### config.mk
export PLATFORM = asap7
export DESIGN_NAME = gbc_cartridge_bridge
export DESIGN_NICKNAME = d
export VERILOG_FILES = /design/src/rtl/gbc_cartridge_bridge.sv
export SDC_FILE = /design/constraint.sdc
export NUM_CORES = 1
export LEC_CHECK = 0
export BUFFER_PORTS_ARGS = -buffer_cell BUFx2_ASAP7_75t_R
export CORE_MARGIN = 1
export CORE_UTILIZATION = 55
export CORNER = BC
export CTS_CLUSTER_SIZE = 8
export DETAILED_ROUTE_END_ITERATION = 6
export GPL_TIMING_DRIVEN = 0
export PLACE_DENSITY = 0.8
export SLEW_MARGIN = 15
export SYNTH_ARGS = -nofsm -noshare
export SYNTH_HDL_FRONTEND = slang
export SYNTH_SLANG_ARGS = --single-unit
### constraint.sdc
# times in ps, capacitances in fF
create_clock -name Clk -period 393 [get_ports Clk]
set_input_delay 39.3 -clock Clk [delete_from_list [all_inputs] [get_ports Clk]]
set_output_delay 39.3 -clock Clk [all_outputs]
set_load 0.5 [all_outputs]
### src/rtl/gbc_cartridge_bridge.sv
// GamePak bridge: probes the cartridge header checksum after reset, then
// routes bus accesses either to the physical GamePak (fixed wait-state
// strobes) or to an internal mapper (handshaked forward).
module gbc_cartridge_bridge #(
  parameter int AddrWidth     = 16,
  parameter int DataWidth     = 8,
  parameter int PakWaitStates = 3,
  parameter int PowerDown     = 1
) (
  input  logic                 Clk,
  input  logic                 Reset,
  input  logic                 ClkEn,
  // initiator bus
  input  logic                 BusAccess,
  input  logic                 BusWrite,
  input  logic [AddrWidth-1:0] BusAddress,
  input  logic [DataWidth-1:0] BusDToTarget,
  output logic [DataWidth-1:0] BusDToInitiator,
  output logic                 BusReady,
  output logic                 BusDataReady,
  // mapper
  output logic                 MapAccess,
  output logic                 MapWrite,
  output logic [AddrWidth-1:0] MapAddress,
  output logic [DataWidth-1:0] MapDToTarget,
  input  logic [DataWidth-1:0] MapDToInitiator,
  input  logic                 MapReady,
  input  logic                 MapDataReady,
  // GamePak
  output logic                 PakCS,
  output logic                 PakRead,
  output logic                 PakWrite,
  output logic [AddrWidth-1:0] PakAddress,
  output logic [DataWidth-1:0] PakDToPak,
  input  logic [DataWidth-1:0] PakDFromPak,
  output logic                 PakReset,
  // status
  output logic                 UseCartridge,
  output logic                 ProbeDone,
  input  logic                 ForceMapper
);

  localparam logic [2:0] S_PROBE_INIT  = 3'd0;
  localparam logic [2:0] S_PROBE_RD    = 3'd1;
  localparam logic [2:0] S_PROBE_WAIT  = 3'd2;
  localparam logic [2:0] S_PROBE_CHECK = 3'd3;
  localparam logic [2:0] S_IDLE        = 3'd4;
  localparam logic [2:0] S_PAK_RD      = 3'd5;
  localparam logic [2:0] S_PAK_WR      = 3'd6;
  localparam logic [2:0] S_MAP_FWD     = 3'd7;

  localparam logic [3:0]           WaitLoad   = 4'(PakWaitStates);
  // header bytes 0x0134..0x014C feed the checksum, 0x014D holds it
  localparam logic [AddrWidth-1:0] ProbeFirst = AddrWidth'(16'h0134);
  localparam logic [AddrWidth-1:0] ProbeLast  = AddrWidth'(16'h014D);

  logic [2:0]           state_q, state_d;
  logic [7:0]           acc_q, acc_d;
  logic [3:0]           cnt_q, cnt_d;
  logic [AddrWidth-1:0] probe_addr_q, probe_addr_d;
  logic [7:0]           sample_q, sample_d;
  logic                 use_cart_q, use_cart_d;
  logic                 probe_done_q, probe_done_d;
  logic [DataWidth-1:0] bus_rdata_q, bus_rdata_d;
  logic                 bus_drdy_q, bus_drdy_d;
  logic                 map_acc_q, map_acc_d;
  logic                 map_wr_q, map_wr_d;
  logic [AddrWidth-1:0] map_addr_q, map_addr_d;
  logic [DataWidth-1:0] map_wdata_q, map_wdata_d;
  logic                 pak_cs_q, pak_cs_d;
  logic                 pak_rd_q, pak_rd_d;
  logic                 pak_wr_q, pak_wr_d;
  logic [AddrWidth-1:0] pak_addr_q, pak_addr_d;
  logic [DataWidth-1:0] pak_wdata_q, pak_wdata_d;
  logic                 pak_reset_q;
  logic                 wait_done;
  logic                 pak_off;

  // the wait counter hits zero on this enabled edge
  assign wait_done = (cnt_q == 4'd1);

  // Next-state and datapath decode for the probe / routing FSM
  always_comb begin
    state_d      = state_q;
    acc_d        = acc_q;
    cnt_d        = cnt_q;
    probe_addr_d = probe_addr_q;
    sample_d     = sample_q;
    use_cart_d   = use_cart_q;
    probe_done_d = probe_done_q;
    bus_rdata_d  = bus_rdata_q;
    bus_drdy_d   = 1'b0;
    map_acc_d    = 1'b0;
    map_wr_d     = map_wr_q;
    map_addr_d   = map_addr_q;
    map_wdata_d  = map_wdata_q;
    pak_cs_d     = pak_cs_q;
    pak_rd_d     = pak_rd_q;
    pak_wr_d     = pak_wr_q;
    pak_addr_d   = pak_addr_q;
    pak_wdata_d  = pak_wdata_q;
    case (state_q)
      S_PROBE_INIT: begin
        if (ForceMapper) begin
          use_cart_d   = 1'b0;
          probe_done_d = 1'b1;
          state_d      = S_IDLE;
        end else begin
          acc_d        = 8'd0;
          probe_addr_d = ProbeFirst;
          state_d      = S_PROBE_RD;
        end
      end
      S_PROBE_RD: begin
        pak_cs_d   = 1'b1;
        pak_rd_d   = 1'b1;
        pak_addr_d = probe_addr_q;
        cnt_d      = WaitLoad;
        state_d    = S_PROBE_WAIT;
      end
      S_PROBE_WAIT: begin
        cnt_d = cnt_q - 4'd1;
        if (wait_done) begin
          // drop the strobe between header reads so each byte is a fresh read
          pak_cs_d = 1'b0;
          pak_rd_d = 1'b0;
          if (probe_addr_q == ProbeLast) begin
            sample_d = PakDFromPak[7:0];
            state_d  = S_PROBE_CHECK;
          end else begin
            acc_d        = acc_q - PakDFromPak[7:0] - 8'd1;
            probe_addr_d = probe_addr_q + AddrWidth'(1);
            state_d      = S_PROBE_RD;
          end
        end
      end
      S_PROBE_CHECK: begin
        use_cart_d   = (sample_q == acc_q);
        probe_done_d = 1'b1;
        state_d      = S_IDLE;
      end
      S_IDLE: begin
        if (BusAccess) begin
          if (use_cart_q) begin
            pak_cs_d   = 1'b1;
            pak_addr_d = BusAddress;
            cnt_d      = WaitLoad;
            if (BusWrite) begin
              pak_wr_d    = 1'b1;
              pak_wdata_d = BusDToTarget;
              state_d     = S_PAK_WR;
            end else begin
              pak_rd_d = 1'b1;
              state_d  = S_PAK_RD;
            end
          end else begin
            map_acc_d   = 1'b1;
            map_wr_d    = BusWrite;
            map_addr_d  = BusAddress;
            map_wdata_d = BusDToTarget;
            state_d     = S_MAP_FWD;
          end
        end
      end
      S_PAK_RD: begin
        cnt_d = cnt_q - 4'd1;
        if (wait_done) begin
          bus_rdata_d = PakDFromPak;
          bus_drdy_d  = 1'b1;
          pak_cs_d    = 1'b0;
          pak_rd_d    = 1'b0;
          state_d     = S_IDLE;
        end
      end
      S_PAK_WR: begin
        cnt_d = cnt_q - 4'd1;
        if (wait_done) begin
          pak_cs_d = 1'b0;
          pak_wr_d = 1'b0;
          state_d  = S_IDLE;
        end
      end
      S_MAP_FWD: begin
        // writes complete on MapReady, reads on MapDataReady
        if (map_wr_q ? MapReady : MapDataReady) begin
          if (!map_wr_q) begin
            bus_rdata_d = MapDToInitiator;
            bus_drdy_d  = 1'b1;
          end
          state_d = S_IDLE;
        end
      end
      default: state_d = S_PROBE_INIT;
    endcase
  end

  // Control and pin registers: reset overrides ClkEn, otherwise advance on enable
  always_ff @(posedge Clk) begin
    if (Reset) begin
      state_q      <= S_PROBE_INIT;
      acc_q        <= 8'd0;
      cnt_q        <= 4'd0;
      use_cart_q   <= 1'b0;
      probe_done_q <= 1'b0;
      bus_rdata_q  <= '0;
      bus_drdy_q   <= 1'b0;
      map_acc_q    <= 1'b0;
      pak_cs_q     <= 1'b0;
      pak_rd_q     <= 1'b0;
      pak_wr_q     <= 1'b0;
      pak_addr_q   <= '0;
      pak_wdata_q  <= '0;
    end else if (ClkEn) begin
      state_q      <= state_d;
      acc_q        <= acc_d;
      cnt_q        <= cnt_d;
      use_cart_q   <= use_cart_d;
      probe_done_q <= probe_done_d;
      bus_rdata_q  <= bus_rdata_d;
      bus_drdy_q   <= bus_drdy_d;
      map_acc_q    <= map_acc_d;
      pak_cs_q     <= pak_cs_d;
      pak_rd_q     <= pak_rd_d;
      pak_wr_q     <= pak_wr_d;
      pak_addr_q   <= pak_addr_d;
      pak_wdata_q  <= pak_wdata_d;
    end
  end

  // Data-only registers: always written before being consumed, so no reset
  always_ff @(posedge Clk) begin
    if (ClkEn) begin
      probe_addr_q <= probe_addr_d;
      sample_q     <= sample_d;
      map_wr_q     <= map_wr_d;
      map_addr_q   <= map_addr_d;
      map_wdata_q  <= map_wdata_d;
    end
  end

  // Cartridge reset follows system reset one clock later, independent of ClkEn
  always_ff @(posedge Clk) begin
    pak_reset_q <= Reset;
  end

  // once the probe has rejected the cartridge, park every GamePak pin low
  assign pak_off = (PowerDown != 0) && probe_done_q && !use_cart_q;

  assign BusReady        = (state_q == S_IDLE);
  assign BusDataReady    = bus_drdy_q;
  assign BusDToInitiator = bus_rdata_q;
  assign MapAccess       = map_acc_q;
  assign MapWrite        = map_wr_q;
  assign MapAddress      = map_addr_q;
  assign MapDToTarget    = map_wdata_q;
  assign PakCS           = pak_cs_q & ~pak_off;
  assign PakRead         = pak_rd_q & ~pak_off;
  assign PakWrite        = pak_wr_q & ~pak_off;
  assign PakAddress      = pak_off ? '0 : pak_addr_q;
  assign PakDToPak       = pak_off ? '0 : pak_wdata_q;
  assign PakReset        = pak_reset_q;
  assign UseCartridge    = use_cart_q;
  assign ProbeDone       = probe_done_q;

endmodule

# Word-level counts from Yosys, hierarchy flattened
# Cells that the tools add are included.
# word_totals
ff_bits,104
word_cells,131
input_bits,48
# classes
add_sub_neg,4
muxes,53
n_eq_ne,25
bitwise,5
n_reduce_logical,25
# op_table
op,count
$mux 16,6
$pmux 16 s2,2
$mux 8,7
$pmux 8 s2,2
$reduce_and 5->1,5
$ne 2x2->1 const B,11
$pmux 3 s7,1
$mux 1,18
$mux 3,6
$add 16x1->16 const B,1
$eq 16x9->1 const B,1
$reduce_and 4->1,4
$eq 3x3->1 const B,4
$pmux 4 s3,1
$reduce_and 6->1,2
$reduce_bool 2->1,5
$eq 8x8->1,1
$mux 4,2
$ne 2x1->1 const B,4
$pmux 1 s2,4
$sub 8x1->8 const B,1
$sub 8x8->8,1
$eq 3x2->1 const B,2
$pmux 1 s3,2
13 further kinds,19

# Logic depth before layout (Yosys ltp)
# Gate-level depths: netlist of the first run.
# depth
word_depth,5
mapped_depth,9
depth_no_buf,8

# Least setup slack after synthesis of the first run
# No wires, ideal clock.
# synth_path
kind,flip-flop to flip-flop
start,reg probe_addr_q[0]
end,reg probe_addr_q[15]
path_stages_with_launch,8
arrival_ps,240.0
setup_time_ps,14.9
slack_ps,138.1
synth_period_minus_slack_ps,254.9
required_time_ps,378.1
path_cell_list,DFFHQNx1 > BUFx6f > OR5x1 > OR5x1 > OR4x1 > OR5x1 > XOR2x2 > AND2x4
# synth_via
elab_chain_cells,4
elab_cells_between_ends,7
classes_between,add/sub: 1; eq/ne: 2; mux: 3; reduce/logical: 1
# synth_rtl
element,line,source
from (decl),60,"logic [AddrWidth-1:0] probe_addr_q, probe_addr_d;"
from (signal assigned),233,probe_addr_q <= probe_addr_d;
$add 16x1->16,132,probe_addr_d = probe_addr_q + AddrWidth'(1);
$mux 16,127,if (probe_addr_q == ProbeLast) begin
$mux 16,123,if (wait_done) begin
$pmux 16 s2,102,case (state_q)
# Parallel ways exist; a longest one is shown, timed or not. The select of a mux whose other input is x is not followed.
# A chain may end at the register's enable or synchronous reset.

# Worst setup path after layout of the first run
# layout_path
start,reg state_q[2]
end,out BusReady
# layout_via
elab_chain_cells,1
# layout_rtl
element,line,source
from (decl),57,"logic [2:0] state_q, state_d;"
from (signal assigned),214,state_q <= state_d;
$eq 3x3->1,249,assign BusReady = (state_q == S_IDLE);
to (decl),19,"output logic BusReady,"
# Every way passes these cells.

==> flow_summary.json, run 1 <==
{
  "fin_worst_skew_ps": 3.60,
  "io_buffer_count": 109,
  "crit_path_max_fanout": 10,
  "yosysSeqAreaShare_pct": 37.5,
  "cts-buffers-inserted": 9,
  "n_antenna_cell": 0,
  "netlist_instances": 655,
  "period_share_pct": 68.6,
  "die-area_um2": 200,
  "status": "completed",
  "syn2layout_area_growth_pct": 15.4,
  "slew_viol_final": 0,
  "max_freq_ghz": 3.71,
  "ant_nets": 0,
  "cts_tree": "built",
  "avgViaCountPerCell": 7.18,
  "cts_sinks": 104,
  "io_pins": 114,
  "post-cts-setup-buffers": 0,
  "dr.pass1.iters": 4,
  "syn_avg_cell_area_um2": 0.124,
  "clk_latency_ps": 50,
  "place.gp.congestion": 0.583,
  "p_leak_nw": 61.6,
  "netSwitchingFraction_pct": 29.4,
  "cp.buffers_inverters": 5,
  "htreeDepth": 3,
  "hp-class": "input port to register",
  "synth_compound_area_share_pct": 23.9,
  "postLayoutCoreUtil_pct": 65.0,
  "crit_type": "register to output pin",
  "wirelength_um": 1710,
  "dieWidth_um": 14.1,
  "grt_max_degree": 17,
  "p_clk_share_pct": 21.0,
  "syn_nets": 704,
  "tns_ps": 0,
  "tightestPinTransition_ps": 54.1,
  "drc_errors": 0,
  "synthAdderAreaFrac_pct": 0.576,
  "setup_violations": 0,
  "worst_ir_drop_vdd_v": 0.00299,
  "end_kind": "output pin",
  "synthFlopType": "DFFHQNx1",
  "wl_per_cell_um": 1.96,
  "internal_power_mw": 0.815,
  "drive_gt1_share_pct": 41.9,
  "dpl.hpwl_um": 1320,
  "cp_top_family": "buffers and inverters",
  "rows": 44,
  "clk_pin_slew_worst_paths_ps": 23,
  "synth_comb_area_leader": "simple AND/OR/NAND/NOR gates",
  "synth_cell_type_count": 36,
  "slew_headroom_pct": 83.1,
  "ys_ff_latch": 104,
  "max_cap_viol_count": 0,
  "grt_pass1_vias": 5930,
  "fin_nets": 826,
  "initial_core_util_pct": 56.3,
  "track_usage_pct": 10.5,
  "arrival_ps": 230,
  "rsz0062_at_grt": "false",
  "drt_iter0_drc": 137,
  "cts_buffer_depth": 2,
  "synth_xor_area_share_pct": 3.76,
  "synth_simple_gate_area_share_pct": 26.1,
  "vias": 6243,
  "seqPwrFrac_pct": 48.0,
  "period_needed_ps": 270,
  "fin_ws_ps": 123,
  "nFillCells": 782,
  "grt_remaining_overflow": 0,
  "synth.cell_area_um2": 81.0,
  "async_flop_share_pct": 0,
  "cts_root_buffer": "BUFx4",
  "cp_common_cell": "BUFx2",
  "dp_worst_setup_slack_ps": 126,
  "core_area_um2": 144,
  "required_ps": 354,
  "max_stage_delay_ps": 37,
  "synth_warnings": 1,
  "startpoint_type": "register",
  "hold_viol": 0,
  "power.density_mw_per_mm2": 12400,
  "combPwrFrac_pct": 31.0,
  "grt_pass1_wl_um": 2730,
  "cp_cell_sequence": "BUFx2 -> INVx1 -> AND3x1 -> BUFx2 -> BUFx2 -> BUFx2",
  "die_y_um": 14.1,
  "crit_path_top_delay_cell": "DFFHQNx1",
  "p_switching_mw": 0.340
}
==> final timing paths <==
check / slack, ps / to / startpoint / depth (start not counted)
min: 8 / sample_q[7] / PakDFromPak[7] / 2
min reg2reg: 37 / ProbeDone / ProbeDone / 1
max: 123 / BusReady / state_q[2] / 6
max reg2reg: 126 / probe_addr_q[15] / probe_addr_q[2] / 6
==> placed cells by master (no fill, tap or decap), types with 2 or more instances in the layout <==
| master | synthesis | routed |
|---|---|---|
| BUFx2 | 49 | 161 |
| DFFHQNx1 | 104 | 104 |
| AO21x1 | 80 | 80 |
| INVx1 | 64 | 64 |
| NAND2x1 | 61 | 61 |
| NOR2x1 | 57 | 57 |
| AND2x2 | 42 | 42 |
| OA211x2 | 39 | 39 |
| OA21x2 | 32 | 32 |
| AND3x1 | 22 | 22 |
| OR3x1 | 14 | 14 |
| XNOR2x2 | 14 | 14 |
| AND4x1 | 12 | 12 |
| AOI21x1 | 11 | 11 |
| OR4x1 | 10 | 10 |
| BUFx4 | 0 | 9 |
| OR2x2 | 5 | 5 |
| XOR2x2 | 5 | 5 |
| OR5x1 | 4 | 4 |
| OA31x2 | 4 | 4 |
| AO221x1 | 4 | 4 |
| OAI21x1 | 3 | 3 |
| AO32x1 | 2 | 2 |
| MAJx2 | 2 | 2 |
| AOI221x1 | 2 | 2 |
| NOR3x1 | 2 | 2 |
| BUFx12 | 0 | 2 |
| INVx3 | 0 | 2 |
==> kinds of logic after synthesis <==
family / after synthesis
compound gates: 181
xor+xnor: 19
fa+ha+maj: 3
buf+inv: 115
flops: 104
simple gates: 233
==> cell usage after synthesis (2+ instances only) <==
master	number	area, um^2
DFFHQNx1	104	30.3
AO21x1	80	7.00
INVx1	64	2.80
NAND2x1	61	5.34
NOR2x1	57	4.99
BUFx2	49	3.57
AND2x2	42	3.67
OA211x2	39	4.55
OA21x2	32	3.27
AND3x1	22	1.92
OR3x1	14	1.22
XNOR2x2	14	2.25
AND4x1	12	1.22
AOI21x1	11	1.28
OR4x1	10	1.02
OR2x2	5	0.437
XOR2x2	5	0.802
AO221x1	4	0.583
OA31x2	4	0.875
OR5x1	4	0.467
OAI21x1	3	0.350
AO32x1	2	0.233
AOI221x1	2	0.408
MAJx2	2	0.262
NOR3x1	2	0.321
==> sequential cells by signal, indices dropped and copies added, names as in the netlist, 3 cells and up <==
register	count
BusDToInitiator	8
MapAddress	16
MapDToTarget	8
acc_q	8
cnt_q	4
pak_addr_q	16
pak_wdata_q	8
probe_addr_q	16
sample_q	8
state_q	3
==> layout make-up <==
class,instances,area (um^2),share of cell area (%)
Buffer,51,3.81,4.07
Timing Repair Buffer,111,8.09,8.66
Clock buffer,13,1.57,1.68
Clock inverter,3,0.262,0.281
Inverter,64,2.80,3.00
Multi-Input combinational cell,436,44.0,47.1
Tap cell,88,2.57,2.75
Sequential cell,104,30.3,32.4
==> repair_timing <==
action                                 CTS  global route
gates resized for setup                  0             0
hold buffers                             2             0
endpoints found under the hold margin    1             0
==> stage by stage <==
step / hold WS, ps / power, mW / cell area (um^2) / cells
floorplan: 30.1 / 0.822 / 81.0 / 655
global placement: 36.3 / 0.925 / 91.5 / 852
detailed placement: 36.7 / 0.930 / 91.5 / 852
CTS: 6.33 / 1.16 / 93.5 / 870
global route: 5.19 / 1.19 / 93.5 / 870
finish: 7.65 / 1.15 / 93.5 / 870
==> per-layer routing <==
metal | wire (um) | GRT usage (%)
M2 | 635 | 22.8
M3 | 844 | 21.9
M4 | 138 | 2.31
M5 | 86 | 4.12
M6 | 0 | 0
M7 | 0 | 0
==> power by group through the flow <==
stage               registers, mW  logic, mW  clock network (mW)
floorplan                   0.569      0.253                   0
global placement            0.571      0.354                   0
detailed placement          0.572      0.358                   0
CTS                         0.555      0.360               0.243
global route                0.558      0.377               0.255
finish                      0.554      0.358               0.242
No activity file was read; power rests on OpenSTA's default activity.
==> run 2, diff against run 1 <==
--- a/config.mk
+++ b/config.mk
@@ -7,12 +7,12 @@
 export LEC_CHECK = 0
 export BUFFER_PORTS_ARGS = -buffer_cell BUFx2_ASAP7_75t_R
 export CORE_MARGIN = 1
-export CORE_UTILIZATION = 55
+export CORE_UTILIZATION = 51
 export CORNER = BC
 export CTS_CLUSTER_SIZE = 8
 export DETAILED_ROUTE_END_ITERATION = 6
 export GPL_TIMING_DRIVEN = 0
-export PLACE_DENSITY = 0.8
+export PLACE_DENSITY = 0.78
 export SLEW_MARGIN = 15
 export SYNTH_ARGS = -nofsm -noshare
 export SYNTH_HDL_FRONTEND = slang
==> constraint.sdc (replaced) <==
# times in ps, capacitances in fF
create_clock -name Clk -period 240 [get_ports Clk]
set_input_delay 24 -clock Clk [delete_from_list [all_inputs] [get_ports Clk]]
set_output_delay 24 -clock Clk [all_outputs]
set_load 0.5 [all_outputs]
==> flow_summary.json, run 2 (synthesis results as in run 1) <==
{
  "status": "completed",
  "syn2layout_area_growth_pct": 20.5,
  "grt_max_degree": 16,
  "grt_pass1_wl_um": 2800,
  "worst_ir_drop_vdd_v": 0.00539,
  "clk_pin_slew_worst_paths_ps": 21,
  "cts_tree": "built",
  "rsz0062_at_grt": "true",
  "dp_cells": 856,
  "p_leak_nw": 65.8,
  "crit_type": "register to register",
  "wl_m4_um": 148,
  "core_area_um2": 156,
  "track_usage_pct": 10.1,
  "grt_pass1_vias": 6047,
  "setup_violations": 0,
  "max_cap_viol_count": 0,
  "n_antenna_cell": 0,
  "ant_nets": 0,
  "hp-class": "input port to register",
  "tns_ps": 0,
  "power.density_mw_per_mm2": 19900,
  "cts-buffers-inserted": 9,
  "max_freq_ghz": 4.22,
  "tightestPinTransition_ps": 54.8,
  "place.gp.congestion": 0.576,
  "avgViaCountPerCell": 6.96,
  "finalNonFillerCells": 915,
  "drt_iter0_drc": 96,
  "rows": 46,
  "timing.hold.ws_ps": 4.64,
  "dieWidth_um": 14.6,
  "hold_viol": 0,
  "startpoint_type": "register",
  "wl_m2_um": 640,
  "period_needed_ps": 237,
  "arrival_ps": 279,
  "vias": 6372,
  "cts_root_buffer": "BUFx4",
  "period_share_pct": 98.6,
  "drive_gt1_share_pct": 46.2,
  "fin_nets": 868,
  "final_common_cell": "BUFx2",
  "die_y_um": 14.6,
  "dpl.hpwl_um": 1330,
  "slew_viol_final": 0,
  "wirelength_um": 1750,
  "final_cell_mix": "BUFx2 (181), DFFHQNx1 (101), AO21x1 (80)",
  "total_power_mw": 1.94,
  "io_pins": 114,
  "clk_latency_ps": 51,
  "crit_path_max_fanout": 4,
  "drc_errors": 0,
  "dr.pass1.iters": 6,
  "fin_worst_skew_ps": 4.90,
  "cts_sinks": 104,
  "io_buffer_count": 109,
  "required_ps": 282,
  "initial_core_util_pct": 52.0,
  "wl_per_cell_um": 1.91,
  "slew_headroom_pct": 82.9,
  "grt_remaining_overflow": 0,
  "wl_m3_um": 876,
  "htreeDepth": 3,
  "cts_buffer_depth": 2,
  "end_kind": "register",
  "die-area_um2": 213
}
## run 2: changes by cell type in the layout (fill, tap and decap cells not counted), moves of 3 or more
| cell | change |
|---|---|
| DFFHQNx2 | +3 |
| BUFx2 | +20 |
| BUFx3 | +15 |
| INVx1 | -3 |
| INVx2 | +3 |
| BUFx6f | +5 |
| DFFHQNx1 | -3 |
## run 2: final cells by class
cell class,instances,area (um^2)
buffer,50,4.24
clock buffer,14,1.81
clock inverter,1,0.0729
fill,836,58.0
inverter,64,2.84
multi-input combinational,436,44.2
sequential,104,30.4
tap,92,2.68
timing repair buffer,154,11.4
## run 2: layer usage
| layer | vias to the layer above | track usage, % | part of all wire (%) |
|---|---|---|---|
| M1 | 2525 | - | - |
| M7 | - | 0 | 0 |
| M4 | 88 | 2.11 | 8.5 |
| M2 | 3379 | 21.9 | 37 |
| M5 | 0 | 3.66 | 4.5 |
| M3 | 380 | 21.1 | 50 |
| M6 | 0 | 0 | 0 |
## run 2: worst max-delay path, cell delays in order, from the launching register on
cell and delay, ps:
DFFHQNx1 40, BUFx6f 16, OR5x1 28, OR5x1 37, OR4x1 30, OR5x1 38, XOR2x2 27, AND2x4 14
## run 2: final timing paths
| path | slack (ps) | depth (start not counted) | start | end |
|---|---|---|---|---|
| max | 3 | 7 | probe_addr_q[0] | probe_addr_q[15] |
| min | 5 | 3 | BusWrite | MapWrite |
| max reg2reg | 3 | 7 | probe_addr_q[0] | probe_addr_q[15] |
| min reg2reg | 37 | 1 | ProbeDone | ProbeDone |
## run 2: report_power, final
part	leakage [nW]	switching (mW)	internal (mW)
logic	47.7	0.296	0.336
clock network	1.55	0.212	0.192
registers	16.6	0.0464	0.860
## run 2: what timing repair did
| action | 4_1_cts | 5_1_grt |
|---|---|---|
| endpoints found under the hold margin | 40 | 0 |
| setup endpoints to repair | 60 | 39 |
| resized for setup | 16 | 15 |
| setup buffers | 9 | 2 |
| pin swaps | 3 | 6 |
| hold buffers | 34 | 0 |
## run 2: through the flow
step / cell area, um^2 / worst slack (ps) / utilization (%)
after global placement: 91.6 / -17.9 / 58.9
after global routing: 97.6 / -2.20 / 62.7
after floorplan: 81.0 / -0.386 / -
after detailed placement: 91.6 / -22.6 / 58.9
after CTS: 97.0 / 0.387 / 62.4
final: 97.6 / 3.27 / 62.7
==> run 3, diff against run 2 <==
--- a/config.mk
+++ b/config.mk
@@ -7,12 +7,12 @@
 export LEC_CHECK = 0
 export BUFFER_PORTS_ARGS = -buffer_cell BUFx2_ASAP7_75t_R
 export CORE_MARGIN = 1
-export CORE_UTILIZATION = 51
+export CORE_UTILIZATION = 55
 export CORNER = BC
 export CTS_CLUSTER_SIZE = 8
 export DETAILED_ROUTE_END_ITERATION = 6
 export GPL_TIMING_DRIVEN = 0
-export PLACE_DENSITY = 0.78
+export PLACE_DENSITY = 0.8
 export SLEW_MARGIN = 15
 export SYNTH_ARGS = -nofsm -noshare
 export SYNTH_HDL_FRONTEND = slang
==> constraint.sdc (replaced) <==
# times in ps, capacitances in fF
create_clock -name Clk -period 270 [get_ports Clk]
set_input_delay 27 -clock Clk [delete_from_list [all_inputs] [get_ports Clk]]
set_output_delay 27 -clock Clk [all_outputs]
set_load 0.5 [all_outputs]
==> flow_summary.json, run 3 (synthesis results as in run 1) <==
{
  "crit_path_max_fanout": 10,
  "status": "completed",
  "end_kind": "register",
  "worst_ir_drop_vdd_v": 0.00460,
  "die_y_um": 14.1,
  "drt_iter0_drc": 136,
  "wl_per_cell_um": 1.92,
  "track_usage_pct": 10.6,
  "io_buffer_count": 109,
  "grt_max_degree": 17,
  "setup_violations": 0,
  "dpl.hpwl_um": 1320,
  "p_leak_nw": 62.9,
  "cts-buffers-inserted": 9,
  "max_freq_ghz": 3.83,
  "htreeDepth": 3,
  "rsz0062_at_grt": "false",
  "top_usage_layer": "M2",
  "tns_ps": 0,
  "avgViaCountPerCell": 7.10,
  "hold_viol": 0,
  "clk_latency_ps": 50,
  "clk_pin_slew_worst_paths_ps": 23,
  "m2_usage_pct": 22.9,
  "slew_headroom_pct": 83.3,
  "initial_core_util_pct": 56.3,
  "vias": 6363,
  "cts_sinks": 104,
  "syn2layout_area_growth_pct": 17.8,
  "rows": 44,
  "max_cap_viol_count": 0,
  "holdPathStages": 3,
  "fin_nets": 852,
  "power.density_mw_per_mm2": 17700,
  "drc_errors": 0,
  "grt_pass1_wl_um": 2750,
  "dr.pass1.iters": 4,
  "io_pins": 114,
  "slew_viol_final": 0,
  "final_cell_mix": "BUFx2 (186), DFFHQNx1 (103), AO21x1 (80)",
  "required_ps": 313,
  "hp-class": "input port to register",
  "grt_use_m4_pct": 2.35,
  "die-area_um2": 200,
  "dieWidth_um": 14.1,
  "fin_ws_ps": 9.22,
  "drive_gt1_share_pct": 43.9,
  "tightestPinTransition_ps": 53.4,
  "grt_remaining_overflow": 0,
  "cts_buffer_depth": 2,
  "core_area_um2": 144,
  "fin_worst_skew_ps": 3.75,
  "crit_type": "register to register",
  "nFillCells": 769,
  "ff2ff_path_depth": 9,
  "cts_tree": "built",
  "wirelength_um": 1720,
  "place.gp.congestion": 0.583,
  "dp_worst_setup_slack_ps": 2.67,
  "cts_root_buffer": "BUFx4",
  "period_share_pct": 96.6,
  "grt_use_m3_pct": 22.1,
  "startpoint_type": "register",
  "final_common_cell": "BUFx2",
  "grt_pass1_vias": 6003,
  "ant_nets": 0,
  "n_antenna_cell": 0,
  "arrival_ps": 304,
  "period_needed_ps": 261
}
==> run 3: cell count changes in the layout (fill, tap and decap cells not counted), sizes merged <==
cell / before / now
INV: 65 / 67
BUF: 218 / 201
==> run 3: metrics by stage <==
step / util [%] / instances / hold slack, ps / cell area (um^2) / power (mW)
detailed placement: 63.7 / 852 / 29.7 / 91.5 / 1.35
CTS: 65.8 / 885 / 0.188 / 94.6 / 1.69
global placement: 63.7 / 852 / 29.7 / 91.5 / 1.35
global route: 66.4 / 896 / 0.157 / 95.4 / 1.74
floorplan: - / 655 / 17.8 / 81.0 / 1.20
finish: 66.4 / 896 / 2.10 / 95.4 / 1.69
==> run 3: power breakdown <==
part	internal [mW]	switching, mW	total, mW
sequential	0.764	0.0435	0.808
clock	0.151	0.198	0.349
combinational	0.277	0.254	0.530
total	1.19	0.495	1.69
==> run 3: cell type report <==
cell class	count	area, um^2	share of cell area (%)
Timing Repair Buffer	137	10.0	10.5
Buffer	51	3.81	3.99
Clock buffer	13	1.57	1.65
Clock inverter	3	0.262	0.275
Multi-Input combinational cell	436	44.0	46.2
Sequential cell	104	30.3	31.8
Inverter	64	2.80	2.93
Tap cell	88	2.57	2.69
==> run 3: worst paths after layout <==
check | endpoint | slack, ps | startpoint
hold / removal | MapAddress[7] | 2 | BusAddress[7]
setup reg to reg | probe_addr_q[15] | 9 | state_q[0]
setup / recovery | probe_addr_q[15] | 9 | state_q[0]
hold reg to reg | ProbeDone | 37 | ProbeDone
==> run 3: repair_timing <==
action                                  in CTS  in global routing
endpoints found under the setup margin       0                  1
hold endpoints to repair                    16                 10
hold buffers                                17                 10
resized for setup                            0                  1
setup buffers                                0                  1
==> run 3: critical path: stages, from the launching register on <==
cell and delay [ps]:
DFFHQNx1 38, BUFx2 22, NAND2x1 17, OR2x2 29, OR5x2 43, NAND2x1 16
BUFx3 22, OR5x1 23, XOR2x2 27, AND2x4 13
==> run 3: per-layer routing <==
layer / share of wire (%) / routed length (um) / vias up
M1: - / - / 2494
M2: 36 / 622 / 3403
M3: 50 / 862 / 384
M4: 8.9 / 153 / 82
M5: 4.6 / 79 / 0
M6: 0 / 0 / 0
M7: 0 / 0 / -
